===== src/rtl/stack_ctrl_pkg.sv =====
// Shared definitions for the LIFO stack port controller: command op codes,
// controller FSM states and default sizing.
package stack_ctrl_pkg;

   localparam int DW_DEFAULT    = 8;
   localparam int DEPTH_DEFAULT = 255;
   localparam int CW_DEFAULT    = 8;

   typedef enum logic [1:0] {
      OP_ILL  = 2'b00,
      OP_PUSH = 2'b01,
      OP_POP  = 2'b10,
      OP_TOP  = 2'b11
   } op_t;

   typedef enum logic [1:0] {
      S_IDLE    = 2'b00,
      S_ISSUE   = 2'b01,
      S_CAPTURE = 2'b10,
      S_RESP    = 2'b11
   } state_t;

endpackage


===== src/rtl/stack_occ_counter.sv =====
// Occupancy counter for the stack controller. Counts entries held in the
// stack; the controller's error checks keep it within 0..DEPTH so it never
// wraps.
module stack_occ_counter
   import stack_ctrl_pkg::*;
#(
   parameter int CW    = CW_DEFAULT,
   parameter int DEPTH = DEPTH_DEFAULT
) (
   input  logic          clk,
   input  logic          rst,
   input  logic          inc,
   input  logic          dec,
   output logic [CW-1:0] count,
   output logic          empty,
   output logic          full
);

   logic [CW-1:0] r_count;

   // Up/down count; simultaneous inc and dec cancel out.
   always_ff @(posedge clk or posedge rst) begin
      if (rst) begin
         r_count <= '0;
      end else if (inc && !dec) begin
         r_count <= r_count + 1'b1;
      end else if (dec && !inc) begin
         r_count <= r_count - 1'b1;
      end
   end

   assign count = r_count;
   assign empty = (r_count == '0);
   assign full  = (r_count == CW'(DEPTH));

endmodule


===== src/rtl/stack_port_ctrl.sv =====
// Requester-side master for the LIFO stack. Accepts one PUSH/POP/TOP per
// request handshake, drives a single-cycle strobe to the stack, captures the
// stack's registered read data and returns it on the response channel.
// Overflow, underflow and illegal ops are answered without touching the stack.
module stack_port_ctrl
   import stack_ctrl_pkg::*;
#(
   parameter int DW    = DW_DEFAULT,
   parameter int DEPTH = DEPTH_DEFAULT,
   parameter int CW    = CW_DEFAULT
) (
   input  logic          clk,
   input  logic          rst,
   input  logic          req_valid,
   output logic          req_ready,
   input  logic [1:0]    req_op,
   input  logic [DW-1:0] req_data,
   output logic          rsp_valid,
   input  logic          rsp_ready,
   output logic [DW-1:0] rsp_data,
   output logic          rsp_err,
   output logic          stk_push,
   output logic          stk_pop,
   output logic          stk_top,
   output logic [DW-1:0] stk_din,
   input  logic [DW-1:0] stk_dout,
   output logic [CW-1:0] count,
   output logic          empty,
   output logic          full
);

   state_t        r_state;
   op_t           r_op;
   logic          r_reqReady;
   logic          r_rspValid;
   logic [DW-1:0] r_rspData;
   logic          r_rspErr;
   logic          r_stkPush;
   logic          r_stkPop;
   logic          r_stkTop;
   logic [DW-1:0] r_stkDin;

   op_t           w_opIn;
   logic          w_reqErr;
   logic          w_inc;
   logic          w_dec;
   logic          w_empty;
   logic          w_full;

   // Occupancy moves on the edge that closes the strobe cycle, i.e. when the
   // stack itself acts on the command.
   assign w_inc = (r_state == S_ISSUE) && (r_op == OP_PUSH);
   assign w_dec = (r_state == S_ISSUE) && (r_op == OP_POP);

   stack_occ_counter #(
      .CW    (CW),
      .DEPTH (DEPTH)
   ) u_occ (
      .clk   (clk),
      .rst   (rst),
      .inc   (w_inc),
      .dec   (w_dec),
      .count (count),
      .empty (w_empty),
      .full  (w_full)
   );

   // Decide at accept time whether the incoming command can reach the stack.
   always_comb begin
      w_opIn   = op_t'(req_op);
      w_reqErr = 1'b0;
      case (w_opIn)
         OP_PUSH:        w_reqErr = w_full;
         OP_POP, OP_TOP: w_reqErr = w_empty;
         default:        w_reqErr = 1'b1;
      endcase
   end

   // Controller FSM with registered strobes and response; strobes default low
   // so each one is high for exactly the ISSUE cycle.
   always_ff @(posedge clk or posedge rst) begin
      if (rst) begin
         r_state    <= S_IDLE;
         r_op       <= OP_ILL;
         r_reqReady <= 1'b1;
         r_rspValid <= 1'b0;
         r_rspData  <= '0;
         r_rspErr   <= 1'b0;
         r_stkPush  <= 1'b0;
         r_stkPop   <= 1'b0;
         r_stkTop   <= 1'b0;
         r_stkDin   <= '0;
      end else begin
         r_stkPush <= 1'b0;
         r_stkPop  <= 1'b0;
         r_stkTop  <= 1'b0;
         case (r_state)
            S_IDLE: begin
               if (req_valid && r_reqReady) begin
                  r_reqReady <= 1'b0;
                  r_op       <= w_opIn;
                  if (w_reqErr) begin
                     r_rspErr   <= 1'b1;
                     r_rspData  <= '0;
                     r_rspValid <= 1'b1;
                     r_state    <= S_RESP;
                  end else begin
                     case (w_opIn)
                        OP_PUSH: begin
                           r_stkPush <= 1'b1;
                           r_stkDin  <= req_data;
                        end
                        OP_POP:  r_stkPop <= 1'b1;
                        default: r_stkTop <= 1'b1;
                     endcase
                     r_state <= S_ISSUE;
                  end
               end
            end
            S_ISSUE: begin
               r_state <= S_CAPTURE;
            end
            S_CAPTURE: begin
               r_rspData  <= ((r_op == OP_POP) || (r_op == OP_TOP)) ? stk_dout : '0;
               r_rspErr   <= 1'b0;
               r_rspValid <= 1'b1;
               r_state    <= S_RESP;
            end
            S_RESP: begin
               if (rsp_ready) begin
                  r_rspValid <= 1'b0;
                  r_reqReady <= 1'b1;
                  r_state    <= S_IDLE;
               end
            end
            default: begin
               r_state    <= S_IDLE;
               r_reqReady <= 1'b1;
               r_rspValid <= 1'b0;
            end
         endcase
      end
   end

   assign req_ready = r_reqReady;
   assign rsp_valid = r_rspValid;
   assign rsp_data  = r_rspData;
   assign rsp_err   = r_rspErr;
   assign stk_push  = r_stkPush;
   assign stk_pop   = r_stkPop;
   assign stk_top   = r_stkTop;
   assign stk_din   = r_stkDin;
   assign empty     = w_empty;
   assign full      = w_full;

endmodule


===== config.mk =====
export PLATFORM = asap7
export DESIGN_NAME = stack_port_ctrl
export DESIGN_NICKNAME = d
export VERILOG_FILES = /design/src/rtl/stack_ctrl_pkg.sv /design/src/rtl/stack_occ_counter.sv /design/src/rtl/stack_port_ctrl.sv
export SDC_FILE = /design/constraint.sdc
export NUM_CORES = 1
export LEC_CHECK = 0
export BUFFER_PORTS_ARGS = -buffer_cell BUFx2_ASAP7_75t_R
export CAP_MARGIN = 0
export CORE_MARGIN = 1.5
export CORE_UTILIZATION = 50
export CORNER = BC
export DETAILED_ROUTE_END_ITERATION = 12
export HOLD_SLACK_MARGIN = 6.0
export MAX_ROUTING_LAYER = M5
export PLACE_DENSITY = 0.87
export SLEW_MARGIN = 10
export SYNTH_ARGS = -nofsm -noshare
export SYNTH_HDL_FRONTEND = slang
export SYNTH_SLANG_ARGS = --single-unit

===== constraint.sdc =====
# times in ps, capacitances in fF
create_clock -name clk -period 590 [get_ports clk]
set_input_delay 59 -clock clk [delete_from_list [all_inputs] [get_ports clk]]
set_output_delay 59 -clock clk [all_outputs]
set_load 1 [all_outputs]

==> flow_summary_export.csv, run 1 <==
group,metric,value,unit
synthesis,synthDistinctLibCells,28,
worst_setup_path,crit_chain,"INVx1 > OR4x1 > INVx1 > FAx1 > INVx1 > AND4x2 > OA21x2 > XNOR2x2",
cts,clock_sinks,34,
timing,setup_viol,0,
cts,htreeDepth,2,
timing,period_needed,260,ps
route,avgViaCountPerCell,5.92,
final_layout,antenna_cells,0,
floorplanning,die_area,102,sq um
floorplanning,ios,54,
worst_setup_path,crit_top_cell,"INVx1",
cts,cts.clk_slew.worst_paths,23,ps
route,wl_per_cell,1.56,um
cts,cts_hold_buf,0,
worst_setup_path,crit_family,"simple AND/OR/NAND/NOR gates",
final_layout,fillers,257,
timing,slew_headroom,36.6,%
worst_setup_path,path_class,"reg -> reg",
floorplanning,dieHeight,10.1,um
synthesis,synthesis.area,25.1,sq um
place,place_congestion,0.564,
route,antenna_left,0,
synthesis,synth_top_area_share,51.4,%
route,wl_m2,176,um
floorplanning,start_util,52.9,%
route,drt_pass1_iterations,2,
final_layout,final_cell_mix,"BUFx2 (58), INVx1 (44), DFFASRHQNx1 (34), TIEHIx1 (34), OA21x2 (15)",
worst_setup_path,slowest_delay,66,ps
global_routing,grt_max_degree,35,
global_routing,overflow,0,
cts,clock_latency,38,ps
place,post-dp-hpwl,393,um
worst_setup_path,crit_required,616,ps
synthesis,synthFlopType,"DFFASRHQNx1",
timing,rsz0062_at_grt,"no",
route,routed_wl,487,um
route,drtIter0Drc,39,
synthesis,async_reset_ff_share,100,%
timing,fin_ws,330,ps
synthesis,ys_warn_count,1,
worst_setup_path,critPathSlowestCell,"DFFASRHQNx1",
global_routing,grt_pass1_wl,777,um
power,max-vdd-ir-drop,2.30,mV
cts,cts_tree,"done",
synthesis,synthSimpleGateAreaFrac,13.8,%
synthesis,synthAdderAreaFrac,0.814,%
synthesis,synth_cells,173,
timing,drv_slew,0,
timing,tightest_slew,203,ps
synthesis,ys_top_cells_by_area,"DFFASRHQNx1 (51%), INVx1 (7.7%), OA21x2 (6.1%)",
route,drc_errors,0,
final_layout,final_common_cell,"BUFx2",
floorplanning,die_x,10.1,um
timing,finClkSkew,3.93,ps
timing,hold_slack,30.8,ps
power,total_power,0.000425,W
worst_hold_path,min_path_type,"in -> reg",
outcome,outcome,"complete, no violations",
floorplanning,row_count,25,
cts,cts.root.buffer_cell,"BUFx2",
timing,finalHoldViolCount,0,
synthesis,synth_compound_area_share,18.2,%
final_layout,syn_to_final_growth,28.3,%
global_routing,gr-usage-all-layers,7.97,%
timing,fin_crit_sh,44.0,%
synthesis,synth_comb_area_leader,"compound AO/OA/AOI/OAI gates",
synthesis,ys_ff_latch,34,
power,p_per_area,13200,mW/mm^2
route,dr_wl_m3,227,um
timing,fmaxAchievable,3850,MHz
cts,cts_setup_buffers,0,
cts,cts_inserted_buffers,5,
synthesis,yosys.area.top_type,"DFFASRHQNx1",
final_layout,finalNetCount,284,
cts,cts_resized,0,
power,total_leakage_power,14.4,nW
place,place_ws,334,ps
floorplanning,core,47.4,sq um
synthesis,synth_area_per_cell,0.145,sq um
synthesis,yosysSeqAreaShare,51.4,%
global_routing,grt_pass1_vias,1692,
worst_setup_path,critPathArrivalTime,286,ps
route,wl_m4,36,um
cts,cts_buffer_depth,2,
place,io_buffer_count,53,
worst_setup_path,crit_buf_inv,3,
worst_setup_path,cp_max_fo,10,
flow_run,cap_violations,0,
synthesis,synth_xor_xnor_area_share,5.76,%
worst_setup_path,cp-end-kind,"flip-flop",
final_layout,drive_gt1_share,36.6,%
worst_setup_path,start_kind,"flip-flop",
timing,setup_tns,0,ps
route,route.vias.total,1847,
## registers in the layout (all words and copies together), names as in the netlist
signal,flops
rsp_data,8
stk_din,8
u_occ.count,8
r_op,2
r_state,2
req_ready,1
rsp_err,1
rsp_valid,1
stk_pop,1
stk_push,1
stk_top,1
## cells by family (layout without fill, tap and decap cells)
family                   Yosys count  after routing
adder cells (fa/ha/maj)            1              1
flip-flops                        34             34
buffers and inverters             49            105
other                              1             34
XOR/XNOR                           9              9
AO/OA/AOI/OAI                     43             43
AND/OR/NAND/NOR                   36             36
## per-stage QoR
step	area [sq um]	instances	util [%]
final	32.2	312	67.9
after detailed placement	31.3	304	66.1
after CTS	32.2	312	67.9
after global placement	31.3	304	66.1
after global routing	32.2	312	67.9
after floorplan	26.5	206	-
## power by group
group / switching (W) / internal, W
logic: 0.0000870 / 0.000106
clock network: 0.0000295 / 0.0000315
registers: 0.0000375 / 0.000133
total: 0.000154 / 0.000271
## per-layer routing
metal / part of all wire [%] / up-vias / GRT usage (%)
M7: 0 / - / -
M1: - / 705 / -
M5: 9.4 / 0 / 3.75
M4: 7.4 / 41 / 1.73
M6: 0 / 0 / -
M2: 36 / 974 / 12.8
M3: 47 / 127 / 11.8
## synthesized netlist by cell type (all sizes together) (2+ instances only)
library cell / number
AND2: 3
AND3: 8
AND4: 7
AND5: 3
AO21: 12
AO22: 8
AOI21: 3
BUF: 5
DFFASRHQN: 34
INV: 44
NAND2: 5
NOR2: 2
OA21: 15
OA211: 2
OAI21: 2
OR3: 3
OR4: 4
XNOR2: 8
## final cells by class
cell class	count	area (sq um)	area share (%)
Clock buffer	7	0.773	2.40
Clock inverter	1	0.0875	0.272
Inverter	44	1.92	5.98
Multi-Input combinational cell	89	9.68	30.1
Sequential cell	34	12.9	40.1
Tap cell	50	1.46	4.53
Tie cell	34	1.49	4.62
Timing Repair Buffer	53	3.86	12.0
## path summary, 6_finish.rpt
| path | from | endpoint | slack, ps | depth (start not counted) |
|---|---|---|---|---|
| max in group asynchronous | rst | req_ready$_DFFE_PP1P_ | 451 | 2 |
| min in group asynchronous | rst | rsp_data[3]$_DFFE_PP0P_ | 70 | 2 |
| hold reg to reg | req_ready$_DFFE_PP1P_ | req_ready$_DFFE_PP1P_ | 39 | 1 |
| hold / removal | req_op[0] | stk_top$_DFF_PP0_ | 31 | 2 |
| setup / recovery | r_state[1]$_DFFE_PP0P_ | u_occ.count[4]$_DFFE_PP0P_ | 330 | 8 |
| setup reg to reg | r_state[1]$_DFFE_PP0P_ | u_occ.count[4]$_DFFE_PP0P_ | 330 | 8 |
Power figures use the tool's default switching activity.
==> run 2, diff against run 1 <==
--- a/config.mk
+++ b/config.mk
@@ -5,15 +5,16 @@
 export SDC_FILE = /design/constraint.sdc
 export NUM_CORES = 1
 export LEC_CHECK = 0
+export ABC_AREA = 1
 export BUFFER_PORTS_ARGS = -buffer_cell BUFx2_ASAP7_75t_R
 export CAP_MARGIN = 0
 export CORE_MARGIN = 1.5
-export CORE_UTILIZATION = 50
+export CORE_UTILIZATION = 49
 export CORNER = BC
 export DETAILED_ROUTE_END_ITERATION = 12
 export HOLD_SLACK_MARGIN = 6.0
 export MAX_ROUTING_LAYER = M5
-export PLACE_DENSITY = 0.87
+export PLACE_DENSITY = 0.88
 export SLEW_MARGIN = 10
 export SYNTH_ARGS = -nofsm -noshare
 export SYNTH_HDL_FRONTEND = slang
==> constraint.sdc (replaced) <==
# times in ps, capacitances in fF
create_clock -name clk -period 225 [get_ports clk]
set_input_delay 22.5 -clock clk [delete_from_list [all_inputs] [get_ports clk]]
set_output_delay 22.5 -clock clk [all_outputs]
set_load 1 [all_outputs]
==> run 2 against run 1 <==
Compared with the run above: sequential power rose to 2.7 times the previous value; clock skew fell by 1.2 ps; first-iteration DRC count rose by 120%; worst setup slack got worse by 320 ps; non-clock buffer count rose by 49; sequential share of layout area fell by 6.8 points; clock-buffer cell count did not move; area after synthesis rose by 9.2%; final area rose by 20%; critical path type unchanged.
==> flow_summary_export.csv, run 2 <==
group,metric,value,unit
cts,cts.clk_slew.worst_paths,23,ps
floorplanning,start_util,50.4,%
cts,cts_inserted_buffers,5,
worst_setup_path,start_kind,"flip-flop",
timing,rsz0062_at_grt,"no",
synthesis,ys_warn_count,1,
power,netSwitchingPower,0.000586,W
floorplanning,core,54.3,sq um
power,seqPwrFrac,30.9,%
place,io_buffer_count,53,
timing,finClkSkew,2.76,ps
timing,setup_tns,0,ps
worst_setup_path,slowest_delay,53,ps
synthesis,ys_top_cells_by_area,"DFFASRHQNx1 (47%), INVx1 (7.0%), NOR2x1 (6.1%)",
timing,fin_crit_sh,93.4,%
route,top_layer,"M5",
route,dr_wl_m3,305,um
timing,finalHoldViolCount,0,
global_routing,grt_pass1_wl,897,um
route,wl_m4,49,um
floorplanning,die_area,110,sq um
floorplanning,die_x,10.5,um
timing,drv_slew,0,
route,route.vias.total,2155,
timing,tightest_slew,95.7,ps
cts,cts_buffer_depth,2,
synthesis,yosysMostFrequentCell,"INVx1",
synthesis,yosys.area.top_type,"DFFASRHQNx1",
synthesis,synth_area_per_cell,0.141,sq um
worst_setup_path,cp_max_fo,6,
power,combPwrFrac,58.0,%
cts,htreeDepth,2,
route,avgViaCountPerCell,5.55,
power,p_int,0.000874,W
timing,slew_headroom,70.1,%
power,p_per_area,37700,mW/mm^2
global_routing,grt_pass1_vias,2012,
worst_setup_path,crit_buf_inv,2,
synthesis,synthDistinctLibCells,30,
route,drc_errors,0,
worst_setup_path,path_class,"reg -> reg",
synthesis,async_reset_ff_share,100,%
route,routed_wl,602,um
final_layout,drive_gt1_share,39.5,%
cts,cts.root.buffer_cell,"BUFx2",
place,post-dp-hpwl,435,um
timing,period_needed,210,ps
synthesis,synthFlopType,"DFFASRHQNx1",
floorplanning,row_count,27,
route,antenna_left,0,
worst_setup_path,cp-end-kind,"flip-flop",
synthesis,synthTopCellsByCount,"INVx1 (44), DFFASRHQNx1 (34), NOR2x1 (19)",
route,drtIter0Drc,85,
place,place_congestion,0.530,
worst_hold_path,min_path_type,"in -> reg",
worst_setup_path,crit_required,250,ps
outcome,outcome,"complete, no violations",
final_layout,final_common_cell,"BUFx2",
flow_run,cap_violations,0,
power,max-vdd-ir-drop,7.05,mV
global_routing,gr-usage-all-layers,8.19,%
worst_setup_path,critPathArrivalTime,235,ps
synthesis,synthesis.area,27.4,sq um
power,swShare,40.1,%
route,wl_m2,219,um
cts,clock_sinks,34,
final_layout,syn_to_final_growth,41.5,%
floorplanning,dieHeight,10.5,um
power,clock_power_share,11.0,%
global_routing,grt_max_degree,21,
final_layout,antenna_cells,0,
worst_setup_path,critPathSlowestCell,"DFFASRHQNx1",
power,total_leakage_power,19.2,nW
final_layout,finalNetCount,356,
route,drt_pass1_iterations,3,
synthesis,yosysSeqAreaShare,47.1,%
worst_setup_path,crit_chain,"INVx4 > NAND2x2 > NOR2x2 > BUFx6f > XOR2x1 > NOR2x1 > NAND2x1 > OAI21x1 > OR2x2 > AOI21x1",
synthesis,synth_top_area_share,47.1,%
synthesis,ys_ff_latch,34,
timing,setup_viol,0,
timing,hold_slack,8.77,ps
route,wl_per_cell,1.55,um
timing,fmaxAchievable,4760,MHz
cts,clock_latency,38,ps
final_layout,final_cell_mix,"BUFx2 (92), INVx1 (44), DFFASRHQNx1 (34), TIEHIx1 (34), NOR2x1 (19)",
cts,cts_tree,"done",
synthesis,synth_cells,194,
worst_setup_path,crit_family,"simple AND/OR/NAND/NOR gates",
global_routing,overflow,0,
floorplanning,ios,54,
==> run 2: cell count changes in the layout (fill, tap and decap cells not counted), sizes merged, moves of 3 or more <==
cell,before,now
OA21,15,1
AND2,3,7
XOR2,1,9
AOI21,3,7
NOR2,2,21
AND5,3,0
NAND2,5,11
AO21,12,18
BUF,60,109
XNOR2,8,2
OAI21,2,7
AND4,7,2
==> run 2: final timing paths <==
kind / start / end / slack [ps] / cells past startpoint
worst max-delay path: r_state[0]$_DFFE_PP0P_ / u_occ.count[6]$_DFFE_PP0P_ / 15 / 10
worst min-delay path: stk_dout[3] / rsp_data[3]$_DFFE_PP0P_ / 9 / 3
worst max register to register: r_state[0]$_DFFE_PP0P_ / u_occ.count[6]$_DFFE_PP0P_ / 15 / 10
worst min register to register: rsp_valid$_DFFE_PP0P_ / rsp_valid$_DFFE_PP0P_ / 39 / 1
max in group asynchronous: rst / u_occ.count[2]$_DFFE_PP0P_ / 146 / 4
min in group asynchronous: rst / rsp_err$_DFFE_PP0P_ / 15 / 3
==> run 2: logic make-up (layout without fill, tap and decap cells) <==
| logic type | Yosys count | count (layout) | synth area share (%) |
|---|---|---|---|
| other cells | 1 | 34 | 0.160 |
| buf+inv | 48 | 155 | 8.20 |
| fa+ha+maj | 1 | 1 | 0.745 |
| simple gates | 55 | 55 | 19.9 |
| xor+xnor | 11 | 11 | 6.66 |
| compound gates | 44 | 44 | 17.3 |
| flops | 34 | 34 | 47.1 |
==> run 2: layout make-up <==
cell class,instances,area (sq um)
Inverter,45,2.01
Clock inverter,1,0.0875
Sequential cell,34,12.9
Tap cell,54,1.57
Clock buffer,7,0.773
Timing Repair Buffer,102,7.71
Tie cell,34,1.49
Multi-Input combinational cell,111,12.2
Fill cell,260,15.6
==> run 2: per-layer routing <==
metal,vias to the layer above,GRT usage [%]
M1,841,-
M2,1149,13.5
M5,0,2.61
M6,0,-
M7,-,-
M4,32,1.83
M3,133,12.8
==> run 2: power groups by stage <==
stage | clock network [W] | registers, W | logic [W]
floorplan | 0 | 0.000470 | 0.000600
finish | 0.000161 | 0.000452 | 0.000847
global placement | 0 | 0.000456 | 0.000811
CTS | 0.000163 | 0.000451 | 0.000832
detailed placement | 0 | 0.000459 | 0.000820
global route | 0.000170 | 0.000458 | 0.000885
==> run 2: timing repair <==
item                                    in CTS  in global routing
endpoints found under the hold margin       34                 11
setup buffers                                0                  5
gates resized for setup                      0                  0
hold buffers                                23                 11
endpoints found under the setup margin       0                  2
==> run 2: stage by stage <==
stage	worst slack (ps)	utilization (%)	cell area (sq um)	power, W	std cells
after detailed placement	10.9	64.3	34.9	0.00128	341
after CTS	7.05	68.9	37.4	0.00145	372
after global routing	8.01	71.3	38.7	0.00151	388
final	14.8	71.3	38.7	0.00146	388
after global placement	12.7	64.3	34.9	0.00127	341
after floorplan	9.84	-	28.8	0.00107	227
==> run 2: tightest hold or removal path, delay by kind of cell <==
family                 cells  cell delay (ps)
AO/OA/AOI/OAI              1               15
buffers and inverters      2               23
==> run 3, diff against run 2 <==
--- a/config.mk
+++ b/config.mk
@@ -9,13 +9,16 @@
 export BUFFER_PORTS_ARGS = -buffer_cell BUFx2_ASAP7_75t_R
 export CAP_MARGIN = 0
 export CORE_MARGIN = 1.5
-export CORE_UTILIZATION = 49
+export CORE_UTILIZATION = 50
 export CORNER = BC
 export DETAILED_ROUTE_END_ITERATION = 12
+export GPL_TIMING_DRIVEN = 0
 export HOLD_SLACK_MARGIN = 6.0
 export MAX_ROUTING_LAYER = M5
 export PLACE_DENSITY = 0.88
 export SLEW_MARGIN = 10
 export SYNTH_ARGS = -nofsm -noshare
 export SYNTH_HDL_FRONTEND = slang
+export SYNTH_HIERARCHICAL = 1
+export SYNTH_MINIMUM_KEEP_SIZE = 0
 export SYNTH_SLANG_ARGS = --single-unit
==> run 3 against run 2 <==
Compared with the run above: the run now ends with setup timing unresolved; maximum frequency is 8.9% lower; flip-flop and latch count unchanged; clock skew grew 0.81 ps; synthesized cell count rose by 18%; register-to-register slack worse by 20 ps; sequential power is 2% lower; critical endpoint is now u_occ/count[7]$_DFFE_PP0P_; largest cell class is now multi-input gates; largest power group unchanged.
==> flow_summary_export.csv, run 3 <==
group,metric,value,unit
route,route.vias.total,2450,
floorplanning,start_util,52.5,%
synthesis,yosysMostFrequentCell,"INVx1",
cts,htreeDepth,2,
place,place_congestion,0.532,
route,drt_pass1_iterations,4,
timing,setup_viol,4,
worst_hold_path,worstHoldPathCells,4,
power,total_leakage_power,24.3,nW
cts,clock_latency,39,ps
final_layout,final_common_cell,"BUFx2",
synthesis,synth_area_per_cell,0.136,sq um
worst_hold_path,min_path_type,"in -> reg",
floorplanning,core,59.2,sq um
final_layout,multi_input_area,15.5,sq um
timing,finClkSkew,3.57,ps
flow_run,cap_violations,0,
synthesis,synthSimpleGateAreaFrac,26.9,%
place,io_buffer_count,53,
cts,cts.root.buffer_cell,"BUFx2",
power,seqPwrFrac,28.9,%
final_layout,finalNetCount,392,
cts,cts_tree,"done",
global_routing,grt_max_degree,27,
power,max-vdd-ir-drop,7.80,mV
worst_setup_path,start_kind,"flip-flop",
global_routing,gr-usage-all-layers,9.09,%
route,drtIter0Drc,52,
synthesis,synth_top_area_share,41.5,%
power,total_power,0.00154,W
synthesis,synth_xor_xnor_area_share,3.62,%
power,p_int,0.000871,W
timing,fin_ws,-5.66,ps
route,antenna_left,0,
timing,setup_tns,-19.3,ps
floorplanning,row_count,28,
cts,cts_buffer_depth,2,
final_layout,fillers,244,
cts,cts_inserted_buffers,5,
worst_setup_path,path_class,"reg -> reg",
timing,finalHoldViolCount,0,
synthesis,synthDistinctLibCells,33,
route,avgViaCountPerCell,5.75,
floorplanning,die_x,10.9,um
timing,tightest_slew,166,ps
power,swShare,43.3,%
timing,fmaxAchievable,4340,MHz
synthesis,yosysSeqAreaShare,41.5,%
timing,hold_slack,7.15,ps
floorplanning,die_area,118,sq um
synthesis,synthesis.area,31.1,sq um
final_layout,ff_latch_area,12.9,sq um
power,clock_power_share,10.7,%
final_layout,drive_gt1_share,42.2,%
synthesis,yosys.area.top_type,"DFFASRHQNx1",
timing,rsz0062_at_grt,"yes",
synthesis,synth_comb_area_leader,"simple AND/OR/NAND/NOR gates",
final_layout,antenna_cells,0,
cts,cts.clk_slew.worst_paths,25,ps
route,drc_errors,0,
synthesis,ys_top_cells_by_area,"DFFASRHQNx1 (42%), OAI21x1 (9.8%), NAND2x1 (8.7%)",
final_layout,final_cell_mix,"BUFx2 (85), INVx1 (40), DFFASRHQNx1 (34), TIEHIx1 (34), NAND2x1 (30)",
timing,slew_headroom,48.0,%
timing,fin_crit_sh,103,%
synthesis,synth_compound_area_share,17.1,%
global_routing,overflow,0,
synthesis,ys_warn_count,33,
worst_setup_path,crit_required,251,ps
synthesis,synth_cells,229,
power,p_per_area,35100,mW/mm^2
power,netSwitchingPower,0.000666,W
timing,drv_slew,0,
floorplanning,ios,54,
synthesis,synthFlopType,"DFFASRHQNx1",
synthesis,async_reset_ff_share,100,%
final_layout,syn_to_final_growth,40.9,%
synthesis,synthAdderAreaFrac,0.657,%
floorplanning,dieHeight,10.9,um
route,routed_wl,692,um
worst_setup_path,worstRegToRegCells,14,
place,post-dp-hpwl,482,um
outcome,outcome,"finished with violations",
worst_setup_path,cp_max_fo,4,
worst_setup_path,cp-end-kind,"flip-flop",
global_routing,grt_pass1_wl,1090,um
route,wl_per_cell,1.62,um
synthesis,ys_ff_latch,34,
cts,clock_sinks,34,
synthesis,synthTopCellsByCount,"INVx1 (46), DFFASRHQNx1 (34), NAND2x1 (31)",
global_routing,grt_pass1_vias,2278,
worst_setup_path,critPathArrivalTime,257,ps
outcome,violations,"setup timing",
place,placed_area,38.2,sq um
timing,period_needed,231,ps
power,combPwrFrac,60.4,%
final_layout,stdcell_area,43.8,sq um
[run 3: cell types whose count changed after synthesis, moves of 3 or more]
cell and delta:
AO21x1 -12, AO22x1 -7, AOI21x1 +4, INVx2 +3, NAND2x1 +21, NAND2x2 +4
NAND3x1 +4, NOR2x1 -5, NOR3x1 +3, OAI21x1 +19
[run 3: kinds of logic (layout without fill, tap and decap cells)]
family / Yosys count / count (layout)
adders and majority gates: 1 / 1
AOI/OAI and AO/OA: 47 / 47
other: 2 / 34
xor gates and xnor gates: 7 / 7
DFF: 34 / 34
and+or+nand+nor: 82 / 82
buffers and inverters: 56 / 165
[run 3: worst max-delay path: stages, from the launching register on]
cell and delay (ps):
DFFASRHQNx1 50, INVx2 13, NOR2x2 9, AND3x1 13
BUFx6f 14, NAND2x2 13, BUFx6f 17, BUFx6f 13
NAND2x2 6, NAND2x1 11, NAND2x1 12, BUFx6f 16
NOR3x2 8, NOR3x1 10, NOR2x1 10
[run 3: final cells by class]
class / count / share of cell area [%]
Buffer: 5 / 1.63
Tap cell: 56 / 3.73
Clock buffer: 7 / 1.77
Inverter: 51 / 5.76
Tie cell: 34 / 3.40
Timing Repair Buffer: 101 / 18.6
Clock inverter: 1 / 0.200
Sequential cell: 34 / 29.4
Multi-Input combinational cell: 137 / 35.5
[run 3: power groups by stage]
stage,registers (W),clock network (W),logic (W)
after CTS,0.000442,0.000166,0.000894
after detailed placement,0.000460,0,0.000790
final,0.000444,0.000165,0.000929
after global routing,0.000450,0.000173,0.000968
after global placement,0.000457,0,0.000780
after floorplan,0.000449,0,0.000636
[run 3: per-stage QoR]
| step | worst slack, ps | util [%] | std cells |
|---|---|---|---|
| global route | -12.4 | 73.9 | 426 |
| CTS | -2.39 | 72.5 | 417 |
| finish | -5.66 | 73.9 | 426 |
| detailed placement | -48.3 | 64.5 | 370 |
| global placement | -46.0 | 64.5 | 370 |
| floorplan | -33.6 | - | 261 |
[run 3: routing by layer]
metal | global-route usage [%] | vias up | wire [um]
M7 | - | - | 0
M6 | - | 0 | 0
M5 | 3.33 | 0 | 41
M4 | 1.40 | 39 | 41
M3 | 14.4 | 127 | 356
M2 | 14.9 | 1335 | 253
M1 | - | 949 | -
[run 3: final timing paths]
path / slack (ps) / start / to
setup / recovery: -6 / r_state[1]$_DFFE_PP0P_ / u_occ/count[7]$_DFFE_PP0P_
hold / removal: 7 / req_data[5] / stk_din[5]$_DFFE_PP0P_
setup reg to reg: -6 / r_state[1]$_DFFE_PP0P_ / u_occ/count[7]$_DFFE_PP0P_
hold reg to reg: 38 / stk_din[0]$_DFFE_PP0P_ / stk_din[0]$_DFFE_PP0P_
max in group asynchronous: 128 / rst / req_ready$_DFFE_PP1P_
min in group asynchronous: 16 / rst / u_occ/count[4]$_DFFE_PP0P_
[run 3: timing repair]
| action | 4_1_cts | 5_1_grt |
|---|---|---|
| resized for setup | 6 | 3 |
| pin swaps | 15 | 5 |
| hold endpoints to repair | 25 | 5 |
| setup buffers | 18 | 4 |
| setup endpoints to repair | 18 | 15 |
| hold buffers | 21 | 5 |
